Note: the PDK is modified. The flow below ran on IHP SG13G2 with a modified .lib file, in which the cells' delays, pin capacitances and power were randomly rescaled. The results are therefore not those of the original IHP SG13G2. The other PDK files (.lef, .gds, wire RC) are unchanged.

===== src/rtl/surv_ram_sched_pkg.sv =====
// Shared types and default widths for the survivor-RAM scheduler.
// Width defines normally arrive from the shared params.v; the guarded fallbacks only cover standalone builds.
`ifndef WD_DEPTH
`define WD_DEPTH 2
`endif
`ifndef WD_RAM_ADDRESS
`define WD_RAM_ADDRESS 5
`endif
`ifndef WD_RAM_DATA
`define WD_RAM_DATA 8
`endif

package surv_ram_sched_pkg;

  localparam int WD_PAGE_DEF = `WD_DEPTH;
  localparam int WD_SEG_DEF  = `WD_RAM_ADDRESS - `WD_DEPTH;
  localparam int WD_DATA_DEF = `WD_RAM_DATA;

  // One-hot grant from the two-requester arbiter: bit 0 write, bit 1 read.
  typedef enum logic [1:0] {
    GNT_NONE = 2'b00,
    GNT_WR   = 2'b01,
    GNT_RD   = 2'b10
  } gnt_e;

  typedef enum logic {
    WIN_WR = 1'b0,
    WIN_RD = 1'b1
  } winner_e;

endpackage


===== src/rtl/surv_ram_sched_if.sv =====
// ACS write / traceback read / release handshake bundle for surv_ram_sched.
// The scheduler sits on the slave side; the datapath driving requests is the master.
interface surv_ram_sched_if #(
  parameter int WD_PAGE = surv_ram_sched_pkg::WD_PAGE_DEF,
  parameter int WD_SEG  = surv_ram_sched_pkg::WD_SEG_DEF,
  parameter int WD_DATA = surv_ram_sched_pkg::WD_DATA_DEF
);
  logic               wr_req;
  logic               wr_last;
  logic [WD_SEG-1:0]  wr_seg;
  logic [WD_DATA-1:0] wr_data;
  logic               wr_gnt;
  logic               rd_req;
  logic [WD_PAGE-1:0] rd_page;
  logic [WD_SEG-1:0]  rd_seg;
  logic               rd_gnt;
  logic               rd_valid;
  logic [WD_DATA-1:0] rd_data;
  logic               tb_release;

  modport master (
    output wr_req, wr_last, wr_seg, wr_data, rd_req, rd_page, rd_seg, tb_release,
    input  wr_gnt, rd_gnt, rd_valid, rd_data
  );

  modport slave (
    input  wr_req, wr_last, wr_seg, wr_data, rd_req, rd_page, rd_seg, tb_release,
    output wr_gnt, rd_gnt, rd_valid, rd_data
  );
endinterface


===== src/rtl/surv_ram_sched_arb2.sv =====
// surv_arb2: two-requester arbiter for the survivor RAM port (write vs traceback read).
// SURV_RR_ARB_EN selects round-robin between simultaneous requests; otherwise write always wins.
module surv_arb2
  import surv_ram_sched_pkg::*;
(
`ifdef SURV_RR_ARB_EN
  input  logic clk,
  input  logic rst,
`endif
  input  logic wr_elig,
  input  logic rd_elig,
  output gnt_e gnt
);

`ifdef SURV_RR_ARB_EN
  winner_e last_q, last_d;

  always_comb begin
    gnt    = GNT_NONE;
    last_d = last_q;
    if (wr_elig && rd_elig) gnt = (last_q == WIN_RD) ? GNT_WR : GNT_RD;
    else if (wr_elig)       gnt = GNT_WR;
    else if (rd_elig)       gnt = GNT_RD;
    if (gnt == GNT_WR) last_d = WIN_WR;
    if (gnt == GNT_RD) last_d = WIN_RD;
  end

  // Starting from "read won last" lets the first contested cycle go to the writer.
  always_ff @(posedge clk or posedge rst) begin
    if (rst) last_q <= WIN_RD;
    else     last_q <= last_d;
  end
`else
  always_comb begin
    gnt = GNT_NONE;
    if (wr_elig)      gnt = GNT_WR;
    else if (rd_elig) gnt = GNT_RD;
  end
`endif

endmodule


===== src/rtl/surv_ram_sched.sv =====
// Survivor-memory scheduler: pages a single-port RAM between ACS writes and traceback reads.
// Optional macro SURV_RR_ARB_EN switches the port arbiter from write-priority to round-robin.
module surv_ram_sched
  import surv_ram_sched_pkg::*;
#(
  parameter int WD_PAGE = `WD_DEPTH,
  parameter int WD_SEG  = `WD_RAM_ADDRESS - `WD_DEPTH,
  parameter int WD_DATA = `WD_RAM_DATA
) (
  input  logic                      CLOCK,
  input  logic                      Reset,
  input  logic                      Active,
  input  logic                      Hold,
  surv_ram_sched_if.slave           acs,
  output logic                      ram_en,
  output logic                      ram_we,
  output logic [WD_PAGE+WD_SEG-1:0] ram_addr,
  output logic [WD_DATA-1:0]        ram_wdata,
  input  logic [WD_DATA-1:0]        ram_rdata,
  output logic [WD_PAGE-1:0]        wr_page,
  output logic [WD_PAGE-1:0]        oldest_page,
  output logic [WD_PAGE-1:0]        newest_page,
  output logic [WD_PAGE:0]          full_cnt,
  output logic                      err
);

  localparam logic [WD_PAGE:0]   CNT_FULL = {1'b1, {WD_PAGE{1'b0}}};
  localparam logic [WD_PAGE:0]   CNT_ONE  = (WD_PAGE+1)'(1);
  localparam logic [WD_PAGE-1:0] PAGE_ONE = WD_PAGE'(1);

  logic [WD_PAGE-1:0] wr_page_q, wr_page_d;
  logic [WD_PAGE-1:0] oldest_q, oldest_d;
  logic [WD_PAGE:0]   cnt_q, cnt_d;
  logic               err_q, err_d;
  logic               rd_valid_q, rd_valid_d;
  logic               wr_elig, rd_elig, page_done, release_ok;
  gnt_e               gnt;

  // Reset gates eligibility so an access in flight at reset never reaches the RAM.
  assign wr_elig = acs.wr_req & Active & ~Hold & ~Reset & (cnt_q != CNT_FULL);
  assign rd_elig = acs.rd_req & Active & ~Hold & ~Reset & (cnt_q != '0);

  surv_arb2 u_arb (
`ifdef SURV_RR_ARB_EN
    .clk     (CLOCK),
    .rst     (Reset),
`endif
    .wr_elig (wr_elig),
    .rd_elig (rd_elig),
    .gnt     (gnt)
  );

  assign acs.wr_gnt   = (gnt == GNT_WR);
  assign acs.rd_gnt   = (gnt == GNT_RD);
  assign acs.rd_valid = rd_valid_q;
  assign acs.rd_data  = ram_rdata;

  assign ram_en    = acs.wr_gnt | acs.rd_gnt;
  assign ram_we    = acs.wr_gnt;
  assign ram_addr  = acs.wr_gnt ? {wr_page_q, acs.wr_seg} : {acs.rd_page, acs.rd_seg};
  assign ram_wdata = acs.wr_data;

  assign wr_page     = wr_page_q;
  assign oldest_page = oldest_q;
  assign newest_page = wr_page_q - PAGE_ONE;
  assign full_cnt    = cnt_q;
  assign err         = err_q;

  assign page_done  = acs.wr_gnt & acs.wr_last;
  assign release_ok = acs.tb_release & (cnt_q != '0);

  always_comb begin
    wr_page_d  = wr_page_q;
    oldest_d   = oldest_q;
    cnt_d      = cnt_q;
    err_d      = err_q | (acs.tb_release & (cnt_q == '0));
    rd_valid_d = acs.rd_gnt;
    if (page_done)  wr_page_d = wr_page_q + PAGE_ONE;
    if (release_ok) oldest_d  = oldest_q + PAGE_ONE;
    // Simultaneous completion and release cancel in the occupancy count.
    case ({page_done, release_ok})
      2'b10:   cnt_d = cnt_q + CNT_ONE;
      2'b01:   cnt_d = cnt_q - CNT_ONE;
      default: cnt_d = cnt_q;
    endcase
  end

  always_ff @(posedge CLOCK or posedge Reset) begin
    if (Reset) begin
      wr_page_q  <= '0;
      oldest_q   <= '0;
      cnt_q      <= '0;
      err_q      <= 1'b0;
      rd_valid_q <= 1'b0;
    end else begin
      wr_page_q  <= wr_page_d;
      oldest_q   <= oldest_d;
      cnt_q      <= cnt_d;
      err_q      <= err_d;
      rd_valid_q <= rd_valid_d;
    end
  end

endmodule


===== src/flat_wrapper.sv =====
// flat-port wrapper written by rule: the top's interface ports become plain ports
module surv_ram_sched_flat import surv_ram_sched_pkg::*;
#(
  parameter int WD_PAGE = `WD_DEPTH,
  parameter int WD_SEG  = `WD_RAM_ADDRESS - `WD_DEPTH,
  parameter int WD_DATA = `WD_RAM_DATA
)
  (CLOCK, Reset, Active, Hold, ram_en, ram_we, ram_addr, ram_wdata, ram_rdata, wr_page, oldest_page, newest_page, full_cnt, err, acs_wr_req, acs_wr_last, acs_wr_seg, acs_wr_data, acs_rd_req, acs_rd_page, acs_rd_seg, acs_tb_release, acs_wr_gnt, acs_rd_gnt, acs_rd_valid, acs_rd_data);
  surv_ram_sched_if #(.WD_PAGE(WD_PAGE), .WD_SEG(WD_SEG), .WD_DATA(WD_DATA)) acs_i ();
  input  logic CLOCK;
  input  logic Reset;
  input  logic Active;
  input  logic Hold;
  output logic ram_en;
  output logic ram_we;
  output logic [WD_PAGE+WD_SEG-1:0] ram_addr;
  output logic [WD_DATA-1:0] ram_wdata;
  input  logic [WD_DATA-1:0] ram_rdata;
  output logic [WD_PAGE-1:0] wr_page;
  output logic [WD_PAGE-1:0] oldest_page;
  output logic [WD_PAGE-1:0] newest_page;
  output logic [WD_PAGE:0] full_cnt;
  output logic err;
  input wire logic [$bits(acs_i.wr_req)-1:0] acs_wr_req;
  input wire logic [$bits(acs_i.wr_last)-1:0] acs_wr_last;
  input wire logic [$bits(acs_i.wr_seg)-1:0] acs_wr_seg;
  input wire logic [$bits(acs_i.wr_data)-1:0] acs_wr_data;
  input wire logic [$bits(acs_i.rd_req)-1:0] acs_rd_req;
  input wire logic [$bits(acs_i.rd_page)-1:0] acs_rd_page;
  input wire logic [$bits(acs_i.rd_seg)-1:0] acs_rd_seg;
  input wire logic [$bits(acs_i.tb_release)-1:0] acs_tb_release;
  output wire logic [$bits(acs_i.wr_gnt)-1:0] acs_wr_gnt;
  output wire logic [$bits(acs_i.rd_gnt)-1:0] acs_rd_gnt;
  output wire logic [$bits(acs_i.rd_valid)-1:0] acs_rd_valid;
  output wire logic [$bits(acs_i.rd_data)-1:0] acs_rd_data;
  assign acs_i.wr_req = acs_wr_req;
  assign acs_i.wr_last = acs_wr_last;
  assign acs_i.wr_seg = acs_wr_seg;
  assign acs_i.wr_data = acs_wr_data;
  assign acs_i.rd_req = acs_rd_req;
  assign acs_i.rd_page = acs_rd_page;
  assign acs_i.rd_seg = acs_rd_seg;
  assign acs_i.tb_release = acs_tb_release;
  assign acs_wr_gnt = acs_i.wr_gnt;
  assign acs_rd_gnt = acs_i.rd_gnt;
  assign acs_rd_valid = acs_i.rd_valid;
  assign acs_rd_data = acs_i.rd_data;
  surv_ram_sched #(.WD_PAGE(WD_PAGE), .WD_SEG(WD_SEG), .WD_DATA(WD_DATA)) u_core (.CLOCK(CLOCK), .Reset(Reset), .Active(Active), .Hold(Hold), .acs(acs_i), .ram_en(ram_en), .ram_we(ram_we), .ram_addr(ram_addr), .ram_wdata(ram_wdata), .ram_rdata(ram_rdata), .wr_page(wr_page), .oldest_page(oldest_page), .newest_page(newest_page), .full_cnt(full_cnt), .err(err));
endmodule

===== config.mk =====
export PLATFORM = ihp-sg13g2
export DESIGN_NAME = surv_ram_sched_flat
export DESIGN_NICKNAME = d
export VERILOG_FILES = /design/src/rtl/surv_ram_sched_pkg.sv /design/src/rtl/surv_ram_sched_if.sv /design/src/rtl/surv_ram_sched_arb2.sv /design/src/rtl/surv_ram_sched.sv /design/src/flat_wrapper.sv
export SDC_FILE = /design/constraint.sdc
export NUM_CORES = 1
export LEC_CHECK = 0
export ABC_CLOCK_PERIOD_IN_PS = 1500
export BUFFER_PORTS_ARGS = -buffer_cell sg13g2_buf_4
export CAP_MARGIN = 20
export CORE_AREA = 20 20 83 86
export DETAILED_ROUTE_END_ITERATION = 16
export DIE_AREA = 0 0 103 106
export LIB_FILES = /design/modified/sg13g2_stdcell_typ_1p20V_25C.lib
export SLEW_MARGIN = 10
export SYNTH_ARGS = -nofsm -noshare
export SYNTH_HDL_FRONTEND = slang
export SYNTH_SLANG_ARGS = --single-unit

===== constraint.sdc =====
create_clock -name CLOCK -period 1.5 [get_ports CLOCK]
set_clock_uncertainty 0.05 [all_clocks]
set_input_delay 0 -clock CLOCK [delete_from_list [all_inputs] [get_ports CLOCK]]
set_output_delay 0 -clock CLOCK [all_outputs]
set_load 0.05 [all_outputs]

===== ihp-sg13g2_excerpts/config.mk =====
# Excerpt of ihp-sg13g2/config.mk
# The design's config.mk overrides what is set with ?=.
export DONT_USE_CELLS += \
sg13g2_lgcp_1 \
sg13g2_sighold \
sg13g2_slgcp_1 \
sg13g2_dfrbp_2
export IO_PLACER_V ?= Metal2
export IO_PLACER_H ?= Metal3
export CORE_MARGIN ?= 17.5
export PLACE_DENSITY ?= 0.65
export MIN_ROUTING_LAYER    ?= Metal2
export MAX_ROUTING_LAYER    ?= Metal5

===== ihp-sg13g2_excerpts/tech.lef =====
# Excerpt of ihp-sg13g2/lef/sg13g2_tech.lef
LAYER Metal1
  TYPE ROUTING ;
  DIRECTION HORIZONTAL ;
  PITCH 0.42 ;
  WIDTH 0.16 ;
END Metal1
LAYER Metal2
  TYPE ROUTING ;
  DIRECTION VERTICAL ;
  PITCH 0.48 ;
  WIDTH 0.20 ;
END Metal2
LAYER Metal3
  TYPE ROUTING ;
  DIRECTION HORIZONTAL ;
  PITCH 0.42 ;
  WIDTH 0.20 ;
END Metal3
LAYER Metal4
  TYPE ROUTING ;
  DIRECTION VERTICAL ;
  PITCH 0.48 ;
  WIDTH 0.20 ;
END Metal4
LAYER Metal5
  TYPE ROUTING ;
  DIRECTION HORIZONTAL ;
  PITCH 0.42 ;
  WIDTH 0.20 ;
END Metal5
# Excerpt of ihp-sg13g2/lef/sg13g2_stdcell.lef
SITE CoreSite
  CLASS CORE ;
  SIZE 0.48 BY 3.78 ;
END CoreSite

===== ihp-sg13g2_excerpts/setRC.tcl =====
# Excerpt of ihp-sg13g2/setRC.tcl
# Resistance in kohm and capacitance in pF, per um of wire. Final timing uses extracted values instead.
set_layer_rc -layer Metal2 -resistance 2.53519E-03 -capacitance 1.69121E-04
set_layer_rc -layer Metal3 -resistance 1.54329E-03 -capacitance 1.82832E-04
set_layer_rc -layer Metal4 -resistance 6.31424E-04 -capacitance 1.66454E-04
set_layer_rc -layer Metal5 -resistance 6.84051E-04 -capacitance 8.57431E-05
set_wire_rc -signal -resistance 2.07259E-03 -capacitance 1.73072E-04
set_wire_rc -clock -resistance 2.48603E-03 -capacitance 1.44812E-04

===== ihp-sg13g2_excerpts/modified/cells.lib =====
/* modified .lib: these are not the original PDK's values */
/* Excerpt of the modified library that the flow read. It holds, for a selection of cell families,
   the type with the most instances after synthesis (run 1). It also covers part of the worst setup
   path after layout (run 1). Some of that path's arcs have their delay table, with only the index
   points near the path's slews and loads. Of an arc's conditions, only those that set its delay on
   the path are kept. Further tables are examples, with their first few index points only. Other
   cells, attributes and tables are omitted. */
/* /design/modified/sg13g2_stdcell_typ_1p20V_25C.lib (modified) */
library (sg13g2_stdcell_typ_1p20V_25C) {
  delay_model : table_lookup;
  capacitive_load_unit (1,pf);
  leakage_power_unit : "1pW";
  time_unit : "1ns";
  voltage_unit : "1V";
  nom_voltage : 1.2;
  power_lut_template (POWER_7x7ds1) {
    variable_1 : input_transition_time;
    variable_2 : total_output_net_capacitance;
  }
  lu_table_template (TIMING_DELAY_7x7ds1) {
    variable_1 : input_net_transition;
    variable_2 : total_output_net_capacitance;
  }
  power_lut_template (passive_POWER_7x1ds1) {
    variable_1 : input_transition_time;
  }
  cell (sg13g2_a21oi_1) {
    area : 9.072;
    cell_leakage_power : 160.268;
    pin (Y) {
      direction : "output";
      function : "!((A1*A2)+B1)";
      timing () {
        related_pin : "A1";
        timing_sense : negative_unate;
        timing_type : combinational;
        cell_rise (TIMING_DELAY_7x7ds1) {
          index_1 ("0.0186, 0.0966");
          index_2 ("0.001, 0.0234, 0.039");
          values ( \
            "0.068958, 0.262693, 0.395042", \
            "0.106792, 0.310408, 0.44338" \
          );
        }
      }
    }
    pin (A1) {
      direction : "input";
      capacitance : 0.00262211;
      rise_capacitance : 0.00259775;
      fall_capacitance : 0.00264647;
    }
    pin (A2) {
      direction : "input";
      capacitance : 0.00265306;
      rise_capacitance : 0.00269336;
      fall_capacitance : 0.00261275;
    }
    pin (B1) {
      direction : "input";
      capacitance : 0.00250411;
      rise_capacitance : 0.00256546;
      fall_capacitance : 0.00244278;
    }
  }
  cell (sg13g2_and2_1) {
    area : 9.072;
    cell_leakage_power : 177.517;
    pin (X) {
      direction : "output";
      function : "(A*B)";
      timing () {
        related_pin : "A";
        timing_sense : positive_unate;
        timing_type : combinational;
        cell_rise (TIMING_DELAY_7x7ds1) {
          index_1 ("0.0186, 0.0966");
          index_2 ("0.001, 0.0234");
          values ( \
            "0.0921535, 0.187764", \
            "0.136897, 0.233861" \
          );
        }
      }
    }
    pin (A) {
      direction : "input";
      capacitance : 0.00259341;
      rise_capacitance : 0.00259526;
      fall_capacitance : 0.00259155;
    }
    pin (B) {
      direction : "input";
      capacitance : 0.00258684;
      rise_capacitance : 0.00264129;
      fall_capacitance : 0.00253239;
    }
  }
  cell (sg13g2_buf_1) {
    area : 7.2576;
    cell_leakage_power : 185.333;
    pin (X) {
      direction : "output";
      function : "A";
      internal_power () {
        related_pin : "A";
        rise_power (POWER_7x7ds1) {
          index_1 ("0.0186, 0.0966, 0.174");
          index_2 ("0.001, 0.0234, 0.039");
          values ( \
            "0.00720017, 0.00771677, 0.0077035", \
            "0.00685824, 0.00728168, 0.00737845", \
            "0.00690611, 0.00721674, 0.0072276" \
          );
        }
      }
    }
    pin (A) {
      direction : "input";
      capacitance : 0.00237656;
      rise_capacitance : 0.00240737;
      fall_capacitance : 0.00234575;
    }
  }
  cell (sg13g2_buf_4) {
    area : 14.5152;
    pin (X) {
      direction : "output";
      function : "A";
      timing () {
        related_pin : "A";
        timing_sense : positive_unate;
        timing_type : combinational;
        cell_fall (TIMING_DELAY_7x7ds1) {
          index_1 ("0.0186, 0.0966");
          index_2 ("0.001, 0.0936");
          values ( \
            "0.0530779, 0.107649", \
            "0.0848683, 0.140297" \
          );
        }
      }
    }
    pin (A) {
      direction : "input";
      capacitance : 0.00388726;
      rise_capacitance : 0.00405216;
      fall_capacitance : 0.00372237;
    }
  }
  cell (sg13g2_dfrbpq_1) {
    area : 48.9888;
    cell_leakage_power : 464.57;
    pin (Q) {
      direction : "output";
      function : "IQ";
      timing () {
        related_pin : "CLK";
        timing_sense : non_unate;
        timing_type : rising_edge;
        cell_fall (TIMING_DELAY_7x7ds1) {
          index_1 ("0.0186, 0.0966");
          index_2 ("0.001, 0.0234");
          values ( \
            "0.166628, 0.225847", \
            "0.207246, 0.266601" \
          );
        }
      }
    }
    pin (CLK) {
      direction : "input";
      capacitance : 0.00279738;
      rise_capacitance : 0.00299904;
      fall_capacitance : 0.0025621;
      internal_power () {
        rise_power (passive_POWER_7x1ds1) {
          index_1 ("0.0186, 0.0966, 0.174");
          values ( \
            "0.0125934, 0.012153, 0.0121831" \
          );
        }
      }
    }
    pin (D) {
      direction : "input";
      capacitance : 0.00143382;
      rise_capacitance : 0.00142363;
      fall_capacitance : 0.00144402;
    }
    pin (RESET_B) {
      direction : "input";
      capacitance : 0.00513753;
      rise_capacitance : 0.00514756;
      fall_capacitance : 0.00512916;
    }
    ff (IQ,IQN) {
      clear : "RESET_B'";
      clocked_on : "CLK";
      next_state : "D";
    }
  }
  cell (sg13g2_inv_1) {
    area : 5.4432;
    cell_leakage_power : 105.845;
    pin (Y) {
      direction : "output";
      function : "!(A)";
      timing () {
        related_pin : "A";
        timing_sense : negative_unate;
        timing_type : combinational;
        cell_rise (TIMING_DELAY_7x7ds1) {
          index_1 ("0.0186, 0.0966, 0.174");
          index_2 ("0.001, 0.0234, 0.039");
          values ( \
            "0.0289962, 0.119705, 0.180673", \
            "0.0561651, 0.179604, 0.243002", \
            "0.0697376, 0.227052, 0.297844" \
          );
        }
      }
    }
    pin (A) {
      direction : "input";
      capacitance : 0.00243733;
      rise_capacitance : 0.00248132;
      fall_capacitance : 0.00239335;
    }
  }
  cell (sg13g2_mux2_1) {
    area : 18.144;
    cell_leakage_power : 275.9;
    pin (X) {
      direction : "output";
      function : "(!S*A0)+(S*A1)";
      timing () {
        related_pin : "S";
        timing_sense : negative_unate;
        timing_type : combinational;
        when : "(A0 * !A1)";
        cell_fall (TIMING_DELAY_7x7ds1) {
          index_1 ("0.0186, 0.0966, 0.174");
          index_2 ("0.001, 0.0234");
          values ( \
            "0.167714, 0.247668", \
            "0.20811, 0.287976", \
            "0.233852, 0.313575" \
          );
        }
      }
      internal_power () {
        related_pin : "S";
        rise_power (POWER_7x7ds1) {
          index_1 ("0.0186, 0.0966, 0.174");
          index_2 ("0.001, 0.0234");
          values ( \
            "0.0127982, 0.0133349", \
            "0.0126695, 0.0131789", \
            "0.0126255, 0.0130351" \
          );
        }
      }
    }
    pin (A0) {
      direction : "input";
      capacitance : 0.00269713;
      rise_capacitance : 0.00273832;
      fall_capacitance : 0.00265594;
    }
    pin (A1) {
      direction : "input";
      capacitance : 0.00279807;
      rise_capacitance : 0.00283909;
      fall_capacitance : 0.00275705;
    }
    pin (S) {
      direction : "input";
      capacitance : 0.0048988;
      rise_capacitance : 0.00494369;
      fall_capacitance : 0.00485391;
    }
  }
  cell (sg13g2_nand2_1) {
    area : 7.2576;
    pin (Y) {
      direction : "output";
      function : "!(A*B)";
      timing () {
        related_pin : "B";
        timing_sense : negative_unate;
        timing_type : combinational;
        cell_fall (TIMING_DELAY_7x7ds1) {
          index_1 ("0.174, 0.3294");
          index_2 ("0.001, 0.0234, 0.039");
          values ( \
            "0.0917243, 0.243485, 0.327362", \
            "0.114493, 0.307007, 0.401381" \
          );
        }
      }
    }
    pin (A) {
      direction : "input";
      capacitance : 0.00282821;
      rise_capacitance : 0.00286909;
      fall_capacitance : 0.00278734;
    }
    pin (B) {
      direction : "input";
      capacitance : 0.00291856;
      rise_capacitance : 0.00303411;
      fall_capacitance : 0.002803;
    }
  }
  cell (sg13g2_nand2_2) {
    area : 10.8864;
    pin (Y) {
      direction : "output";
      function : "!(A*B)";
      timing () {
        related_pin : "B";
        timing_sense : negative_unate;
        timing_type : combinational;
        cell_rise (TIMING_DELAY_7x7ds1) {
          index_1 ("0.0966, 0.174");
          index_2 ("0.001, 0.0468, 0.078");
          values ( \
            "0.0604781, 0.165545, 0.22108", \
            "0.0758873, 0.208377, 0.269836" \
          );
        }
      }
    }
    pin (A) {
      direction : "input";
      capacitance : 0.00547979;
      rise_capacitance : 0.00557054;
      fall_capacitance : 0.00538905;
    }
    pin (B) {
      direction : "input";
      capacitance : 0.00559887;
      rise_capacitance : 0.00583326;
      fall_capacitance : 0.00536447;
    }
  }
  cell (sg13g2_nand3_1) {
    area : 9.072;
    cell_leakage_power : 97.647;
    pin (Y) {
      direction : "output";
      function : "!(A*B*C)";
    }
    pin (A) {
      direction : "input";
      capacitance : 0.00282217;
      rise_capacitance : 0.00285743;
      fall_capacitance : 0.00278692;
    }
    pin (B) {
      direction : "input";
      capacitance : 0.0029493;
      rise_capacitance : 0.00305261;
      fall_capacitance : 0.00284599;
    }
    pin (C) {
      direction : "input";
      capacitance : 0.00291959;
      rise_capacitance : 0.00303825;
      fall_capacitance : 0.00280093;
    }
  }
  cell (sg13g2_nor2_1) {
    area : 7.2576;
    pin (Y) {
      direction : "output";
      function : "!(A+B)";
      timing () {
        related_pin : "B";
        timing_sense : negative_unate;
        timing_type : combinational;
        cell_rise (TIMING_DELAY_7x7ds1) {
          index_1 ("0.0186, 0.0966");
          index_2 ("0.001, 0.0234, 0.039");
          values ( \
            "0.0467857, 0.221607, 0.34053", \
            "0.0769802, 0.268208, 0.387263" \
          );
        }
      }
    }
    pin (A) {
      direction : "input";
      capacitance : 0.00270621;
      rise_capacitance : 0.00268084;
      fall_capacitance : 0.00273157;
    }
    pin (B) {
      direction : "input";
      capacitance : 0.00259796;
      rise_capacitance : 0.00266357;
      fall_capacitance : 0.00253235;
    }
  }
  cell (sg13g2_nor3_1) {
    area : 9.072;
    cell_leakage_power : 117.904;
    pin (Y) {
      direction : "output";
      function : "!(A+B+C)";
    }
    pin (A) {
      direction : "input";
      capacitance : 0.00267977;
      rise_capacitance : 0.00264342;
      fall_capacitance : 0.00271612;
    }
    pin (B) {
      direction : "input";
      capacitance : 0.00268981;
      rise_capacitance : 0.00268126;
      fall_capacitance : 0.00269837;
    }
    pin (C) {
      direction : "input";
      capacitance : 0.0025799;
      rise_capacitance : 0.0026488;
      fall_capacitance : 0.00251099;
    }
  }
  cell (sg13g2_o21ai_1) {
    area : 9.072;
    cell_leakage_power : 107.644;
    pin (Y) {
      direction : "output";
      function : "!((A1+A2)*B1)";
      timing () {
        related_pin : "A1";
        timing_sense : negative_unate;
        timing_type : combinational;
        cell_rise (TIMING_DELAY_7x7ds1) {
          index_1 ("0.0186, 0.0966");
          index_2 ("0.001, 0.0234");
          values ( \
            "0.0888992, 0.297424", \
            "0.126813, 0.340523" \
          );
        }
      }
    }
    pin (A1) {
      direction : "input";
      capacitance : 0.00313554;
      rise_capacitance : 0.00322169;
      fall_capacitance : 0.0030494;
    }
    pin (A2) {
      direction : "input";
      capacitance : 0.00310676;
      rise_capacitance : 0.00328061;
      fall_capacitance : 0.0029329;
    }
    pin (B1) {
      direction : "input";
      capacitance : 0.00298496;
      rise_capacitance : 0.00306865;
      fall_capacitance : 0.00290127;
    }
  }
  cell (sg13g2_or2_1) {
    area : 9.072;
    cell_leakage_power : 197.619;
    pin (X) {
      direction : "output";
      function : "(A+B)";
      timing () {
        related_pin : "A";
        timing_sense : positive_unate;
        timing_type : combinational;
        cell_rise (TIMING_DELAY_7x7ds1) {
          index_1 ("0.0186, 0.0966, 0.174");
          index_2 ("0.001, 0.0234, 0.039");
          values ( \
            "0.0806044, 0.174948, 0.237057", \
            "0.133748, 0.22884, 0.291025", \
            "0.168021, 0.264356, 0.326482" \
          );
        }
      }
    }
    pin (A) {
      direction : "input";
      capacitance : 0.00224656;
      rise_capacitance : 0.00223796;
      fall_capacitance : 0.00225515;
    }
    pin (B) {
      direction : "input";
      capacitance : 0.00209038;
      rise_capacitance : 0.00213755;
      fall_capacitance : 0.0020432;
    }
  }
  cell (sg13g2_xnor2_1) {
    area : 14.5152;
    cell_leakage_power : 346.685;
    pin (Y) {
      direction : "output";
      function : "!(A^B)";
      timing () {
        related_pin : "A";
        timing_sense : non_unate;
        timing_type : combinational;
        cell_rise (TIMING_DELAY_7x7ds1) {
          index_1 ("0.0186, 0.0966, 0.174");
          index_2 ("0.001, 0.0234");
          values ( \
            "0.084314, 0.288943", \
            "0.127004, 0.338804", \
            "0.153523, 0.381869" \
          );
        }
      }
    }
    pin (A) {
      direction : "input";
      capacitance : 0.00489096;
      rise_capacitance : 0.00491983;
      fall_capacitance : 0.00486208;
    }
    pin (B) {
      direction : "input";
      capacitance : 0.00442683;
      rise_capacitance : 0.00444536;
      fall_capacitance : 0.0044083;
    }
  }
}

(results with the modified .lib)
=== Cells and area after synthesis (run 1), for the excerpt's cell types ===
{| class="wikitable"
|+ Cells by type
! cell type !! number !! total area (sq um)
|-
| buf_1 || 17 || 123.4
|-
| dfrbpq_1 || 9 || 440.9
|-
| mux2_1 || 8 || 145.2
|-
| inv_1 || 6 || 32.7
|-
| xnor2_1 || 5 || 72.6
|-
| nand3_1 || 5 || 45.4
|-
| nand2_1 || 5 || 36.3
|-
| a21oi_1 || 3 || 27.2
|-
| and2_1 || 3 || 27.2
|-
| nor3_1 || 3 || 27.2
|-
| nor2_1 || 3 || 21.8
|-
| o21ai_1 || 2 || 18.1
|-
| nand2_2 || 1 || 10.9
|-
| or2_1 || 1 || 9.1
|-
| other types (8) || 11 || 139.7
|-
| total || 82 || 1,177.5
|}

=== Worst setup path after layout (run 1), arc by arc ===
With extracted wires. A load is pins plus wire; the timer also models wire resistance, so a delay can differ from the table's value at that load.

* Path kind: register to output
* Clock arrival at the launching flip-flop: 0.1265 ns

{| class="wikitable"
|+ Arc by arc
! cell type !! pins !! edge in and out !! input wire delay (ns) !! input transition (ns) !! fanout !! load capacitance (pF) !! arc delay (ns) !! output arrival (ns)
|-
| dfrbpq_1 || CLK to Q || rise to fall || 0.0000 || 0.0434 || 4 || 0.0153 || 0.2172 || 0.3437
|-
| nor2_1 || B to Y || fall to rise || 0.0001 || 0.0593 || 4 || 0.0180 || 0.2013 || 0.5451
|-
| nand2_1 || B to Y || rise to fall || 0.0003 || 0.2173 || 3 || 0.0149 || 0.1989 || 0.7442
|-
| nand2_2 || B to Y || fall to rise || 0.0002 || 0.1505 || 6 || 0.0360 || 0.1658 || 0.9103
|-
| mux2_1 || S to X || rise to fall || 0.0004 || 0.1341 || 1 || 0.0059 || 0.2381 || 1.1488
|-
| buf_4 || A to X || fall to fall || 0.0001 || 0.0507 || 1 || 0.0595 || 0.0996 || 1.2484
|}

* Arrival time: 1.2502 ns
* Data required time: 1.4500 ns
* Path slack: 0.1998 ns

(results with the modified .lib)
==> impl_results.md, run 1 <==
* Syn Nets at roughly 110
* Slew @ Worst Pin at between 0.2 and 0.25 ns
* Initial antenna violation count at 0
* Max-fanout violation count at 0
* Hold Path Depth at 3
* CTS tree: built
* Row count at 16
* Relative slew slack at 0.913
* Syn Area/Cell at around 14 µm²
* Core box area at ~3800 µm²
* Seq cells post-synth at 9
* Routability cong. at slightly above 0.5
* Total number of vias at roughly 620
* Top_reg_cell synth: dfrbpq_1
* Gr ovfl total at 0
* DP HPWL at ~2.5 mm
* Register area share after synthesis at 0.374
* FMAX at approximately 770 MHz
* Final wirelength at roughly 3.7 mm
* Initial Util at 0.312
* Final setup TNS at 0 ns
* Synth warn at 1
* Worst path required time at 1.45 ns
* Max Cap Viol at 0
* # setup viols final at 0
* Die height at 106 µm
* Total CTS buffers at 3
* Peak VDD IR at approximately 5.4 mV
* Non-Filler Instances at about 120
* Dpl cells at approximately 100
* Final Core Density at 0.501
* Pre-CTS WS at ~0.30 ns
* CP endpoint kind: primary output
* Share of layout cells above drive strength 1 at 0.355
* Kind of critical path: flip-flop to primary output
* GRT Total Usage at 0.0486
* DRT Pass-1 Iters at 4
* Final min period at 1.30 ns
* Clock latency on the worst-skew pair at roughly 0.13 ns
* Ports at 68
* Pwr Density at 709 nW/µm²
* Gate Count Post-Synth at around 80
* Compound-Gate Fraction of Synth Area at 0.0693
* Max Slew Vio Count at 0
* Clock Path Buffers at 2
* FF-to-FF path depth at 5
* Final hold vios at 0
* Reg clk slew, reported paths at roughly 0.050 ns
* Area delta synth->final at 60.7%
* Worst Path Arrival at between 1 and 1.5 ns
* Yosys cell types at 22
* RSZ-0062 raised after global routing: no
* Drt via density at 5.01
* Starting DRT DRC Count at 38
* Synth Cell Area at 1180 µm²
* DRC Markers at 0
* H-Tree Depth at 1
* DR WL/cell at 29.7 µm
* Leakage at 183 nW
* Diodes inserted at 0
* Xor and xnor area share after synthesis at 0.0616
* Outcome: finished clean
* Detail Route Antenna Nets at 0
* Post-synthesis mux area share at 0.140
* Nets@finish at between 150 and 200
* Final Cycle Share at 0.867
* Clk sinks at 9
* First-pass GRT wire length at around 5.4 mm
* Largest net degree at the start of global routing at 9
* Largest family of logic cells by synthesized area: simple AND/OR/NAND/NOR gates
* # Taps at 0
* Vias in the first global route at 702
* CTS root buffer: buf_2
* Worst Setup Start Kind: flip-flop
* Die Wd at between 100 and 150 µm
* Worst-path maximum fanout at 6
* PortBufs at 35
* Die Area at around 11,000 µm²
* Post-synthesis simple-gate area fraction at 0.222
* Final worst slack at roughly 0.2 ns
* Min-Delay Path Class: input port to flip-flop
through the flow:
| step | instance area, µm² | total power [W] | hold WS (ns) |
|---|---|---|---|
| after floorplan | 1180 | 0.000944 | 0.0852 |
| after global placement | 1590 | 0.00116 | -0.0498 |
| after detailed placement | 1590 | 0.00117 | -0.0498 |
| after CTS | 1890 | 0.00135 | 0.0450 |
| after global routing | 1890 | 0.00139 | 0.0690 |
| final | 1890 | 0.00134 | 0.0512 |
cells in the mapped netlist (2+ instances only):
| master | count | area, µm² |
|---|---|---|
| nor3_1 | 3 | 27.2 |
| a21o_1 | 2 | 25.4 |
| nor2b_2 | 2 | 25.4 |
| nand3_1 | 5 | 45.4 |
| nand4_1 | 2 | 21.8 |
| a21oi_1 | 3 | 27.2 |
| xnor2_1 | 5 | 72.6 |
| nand2_1 | 5 | 36.3 |
| o21ai_1 | 2 | 18.1 |
| inv_1 | 6 | 32.7 |
| buf_1 | 17 | 123 |
| and2_1 | 3 | 27.2 |
| dfrbpq_1 | 9 | 441 |
| mux2_1 | 8 | 145 |
| nor2_1 | 3 | 21.8 |
where the power goes:
group / switching [W] / internal [W]
clock: 0.0000512 / 0.0000660
combinational: 0.000389 / 0.000307
sequential: 0.0000438 / 0.000484
sequential cells by signal (all words and copies together), names as in the netlist:
register / count
u_core.full_cnt: 3
u_core.oldest_page: 2
u_core.wr_page: 2
u_core.acs.rd_valid: 1
u_core.err: 1
area by class of cell:
class | count | area (µm²)
fillers | 226 | 1880
repair buffers | 55 | 798
multi-input cells | 50 | 584
flip-flops and latches | 9 | 441
clock buffers | 4 | 36.3
inverters | 6 | 32.7
critical path, cell delays in order, from the launching register on:
cell      delay [ns]
dfrbpq_1        0.22
nor2_1          0.20
nand2_1         0.20
nand2_2         0.17
mux2_1          0.24
buf_4           0.10
cells by family (layout without fill, tap and decap cells):
family | after synthesis | count (layout)
buf+inv | 23 | 65
simple gates | 28 | 28
compound gates | 8 | 8
mux | 9 | 9
flops | 9 | 9
xor+xnor | 5 | 5
cell usage in the layout, fill, tap and decap left out, types with 4 or more instances in the layout:
cell and n:
nand2_1 5, dlygate4sd3_1 16, buf_4 35, dfrbpq_1 9
mux2_1 8, buf_2 4, nand3_1 5, buf_1 4
xnor2_1 5, inv_1 6
what timing repair did:
action / in CTS / in global routing
hold buffers: 16 / 0
hold endpoints to repair: 16 / 0
setup buffers: 0 / 0
resized for setup: 0 / 0
per-layer routing:
| layer | part of all wire | up-vias | wire length [µm] | track usage |
|---|---|---|---|---|
| Metal5 | 0 | - | 0 | 0 |
| Metal4 | 0.0046 | 0 | 17 | 0 |
| Metal3 | 0.37 | 2 | 1380 | 0.0639 |
| Metal2 | 0.62 | 268 | 2290 | 0.143 |
| Metal1 | - | 351 | - | - |
worst paths after layout:
| check | from | to | slack [ns] |
|---|---|---|---|
| max | u_core.full_cnt[0] | ram_addr[0] | 0.20 |
| min | acs_wr_last | u_core.wr_page[0] | 0.05 |
| max reg2reg | u_core.full_cnt[0] | u_core.full_cnt[2] | 0.29 |
| min reg2reg | u_core.oldest_page[1] | u_core.oldest_page[1] | 0.29 |
| max in group asynchronous | Reset | u_core.err | 1.04 |
| min in group asynchronous | Reset | u_core.wr_page[0] | 0.15 |
No activity file was read; power rests on OpenSTA's default activity.
==> run 2: changes to the inputs <==
ABC_CLOCK_PERIOD_IN_PS = 1300   (was 1500)
SYNTH_HIERARCHICAL = 1   (was not set)
clock period = 1.3 ns   (was 1.5 ns; I/O delays follow)
(results with the modified .lib)
==> run 2 against run 1 <==
  * The flow now finishes with violations (negative setup slack)
  * Worst hold slack worse by 0.0035 ns
  * First-iteration DRC count down 63%
  * Final cell count increased by 10%
  * Sequential cell count unchanged
  * Total power increased by 14%
  * Critical path depth grew 5
  * Critical path type is now flip-flop to flip-flop
==> impl_results.md, run 2 <==
* Outcome: finished with violations (was finished clean)
* Failing checks: negative setup slack
* Final min period at 1.46 ns
* Final wirelength at 3.64 mm (was 3.69 mm)
* Die Wd at 103 µm (unchanged)
* Synth warn at 5 (was 1)
* Setup slack, reg-to-reg at -0.16 ns (was 0.29 ns)
* Initial antenna violation count at 0 (unchanged)
* Clk sinks at 9 (unchanged)
* GRT Total Usage at 0.0448 (was 0.0486)
* Clock Path Buffers at 2 (unchanged)
* Syn Nets at 107 (was 114)
* DP HPWL at 2.29 mm (was 2.52 mm)
* Register area share after synthesis at 0.404 (was 0.374)
* DR WL Metal4 at 0 µm (was 17 µm)
* Worst Setup Start Kind: flip-flop (unchanged)
* Worst Path Arrival at 1.38 ns (was 1.25 ns)
* Final Core Density at 0.572 (was 0.501)
* CP endpoint kind: flip-flop (was primary output)
* Commonest cells in the netlist: buf_1, dfrbpq_1, inv_1, xnor2_1, mux2_1 (was buf_1, dfrbpq_1, mux2_1, inv_1)
* Share of layout cells above drive strength 1 at 0.482 (was 0.355)
* Core box area at 3770 µm² (unchanged)
* Synth Cell Area at 1090 µm² (was 1180 µm²)
* Die Area at 10,900 µm² (unchanged)
* Diodes inserted at 0 (unchanged)
* Kind of critical path: flip-flop to flip-flop (was flip-flop to primary output)
* # setup viols final at 11 (was 0)
* Total Power at 0.00153 W (was 0.00134 W)
* FMAX at slightly below 700 MHz
* Gr ovfl total at 0 (unchanged)
* Nets@finish at 170 (was 157)
* CTS root buffer: buf_2 (unchanged)
* Min-Delay Path Class: input port to flip-flop (unchanged)
* Row count at 16 (unchanged)
* Final Cycle Share at 1.12
* Area delta synth->final at 98.0% (was 60.7%)
* Syn Area/Cell at 14.5 µm² (was 14.4 µm²)
* Largest net degree at the start of global routing at 9 (unchanged)
* DR WL/cell at 26.6 µm (was 29.7 µm)
* Die height at 106 µm (unchanged)
* Worst-path maximum fanout at 6 (unchanged)
* Most common cell after layout, fill and taps aside: buf_4 (unchanged)
* RR Endpoint: u_core/full_cnt[2] (was u_core.full_cnt[2])
* Routability cong. at 0.582 (was 0.515)
* FF-to-FF path depth at 10 (was 5)
* Synth top area share at 0.404 (was 0.374)
* Total number of vias at 634 (was 621)
* Top_reg_cell synth: dfrbpq_1 (unchanged)
* H-Tree Depth at 1 (unchanged)
* Peak VDD IR at 3.88 mV (was 5.37 mV)
* Largest area contributor in the synthesized netlist: dfrbpq_1 (unchanged)
* Slew @ Worst Pin at 0.208 ns (was 0.217 ns)
* Yosys cell types at 26 (was 22)
* Total CTS buffers at 3 (unchanged)
* First-pass GRT wire length at 5.13 mm (was 5.44 mm)
* Max-fanout violation count at 0 (unchanged)
* Max Slew Vio Count at 0 (unchanged)
* Starting DRT DRC Count at 14 (was 38)
* Wl on Metal2 at 1.50 mm (was 2.29 mm)
* Gate Count Post-Synth at 75 (was 82)
* Relative slew slack at 0.917 (was 0.913)
* Clock latency on the worst-skew pair at 0.13 ns (about the same)
* Metal3 WL at 2.15 mm (was 1.38 mm)
* Non-Filler Instances at 137 (was 124)
* Final hold vios at 0 (unchanged)
* R2r startpoint: u_core/full_cnt[1] (was u_core.full_cnt[0])
* Worst hold slack at 0.0477 ns (was 0.0512 ns)
* Most frequent cells in the layout: buf_4, buf_1, dlygate4sd3_1, buf_2, buf_8 (was buf_4, dlygate4sd3_1, dfrbpq_1, mux2_1, inv_1)
* Drt via density at 4.63 (was 5.01)
* Synth area leaders: dfrbpq_1, buf_1, xnor2_1, mux2_1, inv_1 (was dfrbpq_1, mux2_1, buf_1, xnor2_1, nand3_1)
* Detail Route Antenna Nets at 0 (unchanged)
* Vias in the first global route at 704 (was 702)
* Max Cap Viol at 0 (unchanged)
* RSZ-0062 raised after global routing: yes (was no)
* Ports at 68 (unchanged)
* Seq cells post-synth at 9 (unchanged)
* DRT Pass-1 Iters at 3 (was 4)
* Final worst slack at -0.158 ns (was 0.200 ns)
* DRC Markers at 0 (unchanged)
* CTS tree: built (unchanged)
* Leakage at 174 nW (was 183 nW)
* Top-count cell post-synth: buf_1 (unchanged)
* CP startpoint: u_core/full_cnt[1] (was u_core.full_cnt[0])
* # Taps at 0 (unchanged)
* Worst path required time at 1.22 ns (was 1.45 ns)
* PortBufs at 35 (unchanged)
* Reg clk slew, reported paths at 0.05 ns (about the same)
* Pwr Density at 709 nW/µm² (about the same)
* Crit path to: u_core/full_cnt[2] (was ram_addr[0])
* Initial Util at 0.289 (was 0.312)
* Dpl cells at 107 (was 104)
* Max reg flops at 3 (unchanged)
-- run 2: worst min-delay path by stage --
stage	cells past startpoint	from	end	slack, ns
2_1_floorplan	1	ram_rdata[0]	acs_rd_data[0]	0.09
3_3_place_gp	0	ram_rdata[0]	acs_rd_data[0]	-0.05
3_5_place_dp	0	ram_rdata[0]	acs_rd_data[0]	-0.05
4_1_cts	3	acs_tb_release	u_core/err	0.04
5_1_grt	3	acs_tb_release	u_core/err	0.06
6_report	3	acs_tb_release	u_core/err	0.05
-- run 2: cell type report --
| type | count | area [µm²] |
|---|---|---|
| fill | 210 | 1610 |
| clock buffer | 4 | 36.3 |
| timing repair buffer | 77 | 1130 |
| multi-input combinational | 40 | 492 |
| inverter | 7 | 50.8 |
| sequential | 9 | 446 |
-- run 2: worst max-delay path: stages (launching register included) --
cell,delay [ns]
dfrbpq_2,0.21
nor2_2,0.08
nand2b_1,0.10
and3_1,0.12
nor2b_2,0.11
nand3b_1,0.13
buf_2,0.11
buf_1,0.07
nand2_2,0.03
o21ai_1,0.07
a221oi_1,0.20
-- run 2: logic make-up (layout without fill, tap and decap cells) --
kind of cell           after synthesis  count (layout)  share of synthesized area
multiplexers                         4               4                     0.0666
buffers and inverters               26              88                      0.168
flip-flops                           9               9                      0.404
AO/OA/AOI/OAI                        6               6                     0.0549
XOR/XNOR                             7               7                     0.0932
AND/OR/NAND/NOR                     23              23                      0.213
-- run 2: power by group --
part	switching, W	total [W]	internal (W)
sequential	0.0000439	0.000600	0.000556
combinational	0.000421	0.000794	0.000372
clock	0.0000609	0.000137	0.0000762
-- run 2: per-layer routing --
layer	share of wire	up-vias	track usage
Metal5	0	-	0
Metal1	-	354	-
Metal4	0	0	0
Metal2	0.41	280	0.0878
Metal3	0.59	0	0.0902
-- run 2: stage by stage --
step	setup TNS [ns]	instance area, µm²	worst slack [ns]
floorplan	-1.92	1120	-0.327
global placement	-0.301	1600	-0.0962
detailed placement	-0.443	1600	-0.141
CTS	-1.07	2020	-0.113
global route	-2.30	2160	-0.265
finish	-1.10	2160	-0.158
-- run 2: repair_timing --
| action | 4_1_cts | 5_1_grt |
|---|---|---|
| hold buffers | 16 | 0 |
| setup buffers | 6 | 7 |
| gates cloned | 0 | 0 |
| pin swaps | 2 | 2 |
| endpoints found under the hold margin | 16 | 0 |
| endpoints found under the setup margin | 12 | 14 |
| resized for setup | 10 | 12 |
==> run 3: changes to the inputs <==
MAX_ROUTING_LAYER = Metal4   (was not set)
(results with the modified .lib)
==> run 3 against run 2 <==
  * The flow still finishes with violations (negative setup slack)
  * Largest cell class unchanged
  * Register-to-register slack about the same
  * Final cell count did not move
  * Combinational power about the same
  * Setup slack better by 0.012 ns
  * Critical endpoint unchanged
  * Clock power barely moved
  * Global-route usage up 1.8 points
  * Count of clock-buffer cells in the layout is the same
  * Sequential share of layout area stayed put
==> impl_results.md, run 3 (synthesis results as in run 2) <==
* Outcome: finished with violations (unchanged)
* Failing checks: negative setup slack (unchanged)
* Gr ovfl total at 0 (unchanged)
* Routability cong. at 0.728 (was 0.582)
* Vias in the first global route at 713 (was 704)
* Peak VDD IR at 3.88 mV (about the same)
* H-Tree Depth at 1 (unchanged)
* CTS tree: built (unchanged)
* Delay-heaviest family, CP: simple AND/OR/NAND/NOR gates (unchanged)
* CP endpoint kind: flip-flop (unchanged)
* Final Core Density at 0.572 (unchanged)
* Clock Path Buffers at 2 (unchanged)
* Die Wd at 103 µm (unchanged)
* Die Area at 10,900 µm² (unchanged)
* # Taps at 0 (unchanged)
* Reg clk slew, reported paths at 0.05 ns (about the same)
* Largest net degree at the start of global routing at 9 (unchanged)
* Row count at 16 (unchanged)
* Worst-path maximum fanout at 6 (unchanged)
* CTS root buffer: buf_2 (unchanged)
* Total number of vias at 631 (was 634)
* Nets@finish at 170 (unchanged)
* Ports at 68 (unchanged)
* Diodes inserted at 0 (unchanged)
* Pwr Density at 708 nW/µm² (was 709 nW/µm²)
* Final worst slack at -0.146 ns (was -0.158 ns)
* Die height at 106 µm (unchanged)
* Most frequent cells in the layout: buf_4, buf_1, dlygate4sd3_1, buf_2, buf_8 (unchanged)
* Kind of critical path: flip-flop to flip-flop (unchanged)
* DRT Pass-1 Iters at 4 (was 3)
* Slowest CP cell: dfrbpq_2 (unchanged)
* Most common cell after layout, fill and taps aside: buf_4 (unchanged)
* Final Cycle Share at 1.11 (was 1.12)
* CP bufs+invs at 2 (unchanged)
* Clk sinks at 9 (unchanged)
* Crit-path max cell delay at 0.21 ns (about the same)
* Share of layout cells above drive strength 1 at 0.482 (unchanged)
* Relative slew slack at 0.917 (about the same)
* FF-to-FF path depth at 10 (unchanged)
* Metal2 usage at 0.0878 (unchanged)
* Worst Setup Start Kind: flip-flop (unchanged)
* RSZ-0062 raised after global routing: yes (unchanged)
* FMAX at 692 MHz (was 686 MHz)
* DRC Markers at 0 (unchanged)
* Leakage at 174 nW (unchanged)
* Final min period at 1.45 ns (was 1.46 ns)
* Hold Path Depth at 3 (unchanged)
* Drt via density at 4.61 (was 4.63)
* Max Cap Viol at 0 (unchanged)
* First-pass GRT wire length at 5.14 mm (was 5.13 mm)
* GRT Metal4 Usage at 0 (unchanged)
* Max reg flops at 3 (unchanged)
* Worst Path Arrival at 1.37 ns (was 1.38 ns)
* Final wirelength at 3.65 mm (was 3.64 mm)
* # setup viols final at 11 (unchanged)
* Slew @ Worst Pin at 0.209 ns (was 0.208 ns)
* Total CTS buffers at 3 (unchanged)
* Critical path cell sequence: nor2_2 > nand2b_1 > and3_1 > nor2b_2 > nand3b_1 > buf_2 > buf_1 > nand2_2 > o21ai_1 > a221oi_1 (unchanged)
* Worst hold slack at 0.0481 ns (was 0.0477 ns)
* Initial Util at 0.289 (unchanged)
* Starting DRT DRC Count at 20 (was 14)
* PortBufs at 35 (unchanged)
* DP HPWL at 2.29 mm (unchanged)
* GRT Total Usage at 0.0629 (was 0.0448)
* Stages on the worst setup path at 10 (unchanged)
* Core box area at 3770 µm² (unchanged)
* Detail Route Antenna Nets at 0 (unchanged)
* Final hold vios at 0 (unchanged)
* Total Power at 0.00153 W (about the same)
* Area delta synth->final at 98.0% (unchanged)
* Max Slew Vio Count at 0 (unchanged)
* Worst path required time at 1.22 ns (about the same)
* DR WL/cell at 26.6 µm (about the same)
* Busiest grt layer: Metal3 (unchanged)
* Metal3 Use GR at 0.0902 (unchanged)
* Min-Delay Path Class: input port to flip-flop (unchanged)
* Initial antenna violation count at 0 (unchanged)
* Max-fanout violation count at 0 (unchanged)
* Clock latency on the worst-skew pair at 0.13 ns (about the same)
run 3: cell counts in the layout (fill, tap and decap cells not counted):
Identical to the previous run, type by type.
run 3: worst reg2reg max path: cells and delay by family, from the launching register on:
family | cells | stage delay, ns
simple gates | 6 | 0.57
compound gates | 2 | 0.27
flops | 1 | 0.21
buf+inv | 2 | 0.18
run 3: repair_timing:
item	in CTS	in global routing
setup buffers	6	7
hold buffers	16	0
endpoints found under the setup margin	12	14
resized for setup	10	12
hold endpoints to repair	16	0
pin swaps	2	2
run 3: area by class of cell:
cell class	count	area [µm²]
Fill cell	210	1610
Inverter	7	50.8
Multi-Input combinational cell	40	492
Timing Repair Buffer	77	1130
Sequential cell	9	446
Clock buffer	4	36.3
run 3: layer usage:
layer / wire length (µm) / vias up
Metal5: 0 / -
Metal3: 2140 / 4
Metal2: 1480 / 273
Metal1: - / 354
Metal4: 18 / 0
run 3: path summary, 6_finish.rpt:
kind	from	end	slack, ns
worst max-delay path	u_core/full_cnt[1]	u_core/full_cnt[2]	-0.15
worst min-delay path	acs_tb_release	u_core/err	0.05
worst max register to register	u_core/full_cnt[1]	u_core/full_cnt[2]	-0.15
worst min register to register	u_core/err	u_core/err	0.29
max in group asynchronous	Reset	u_core/err	0.82
min in group asynchronous	Reset	u_core/acs.rd_valid	0.11
run 3: power breakdown:
group / switching (W) / internal (W) / total (W)
combinational: 0.000420 / 0.000372 / 0.000793
sequential: 0.0000438 / 0.000556 / 0.000600
clock: 0.0000607 / 0.0000762 / 0.000137
run 3: metrics by stage:
stage	TNS (ns)	setup WS, ns	cells	instance area (µm²)
floorplan	-1.92	-0.327	75	1120
global placement	-0.301	-0.0962	107	1600
detailed placement	-0.443	-0.141	107	1600
CTS	-1.07	-0.113	132	2020
global route	-2.30	-0.265	137	2160
finish	-0.996	-0.146	137	2160
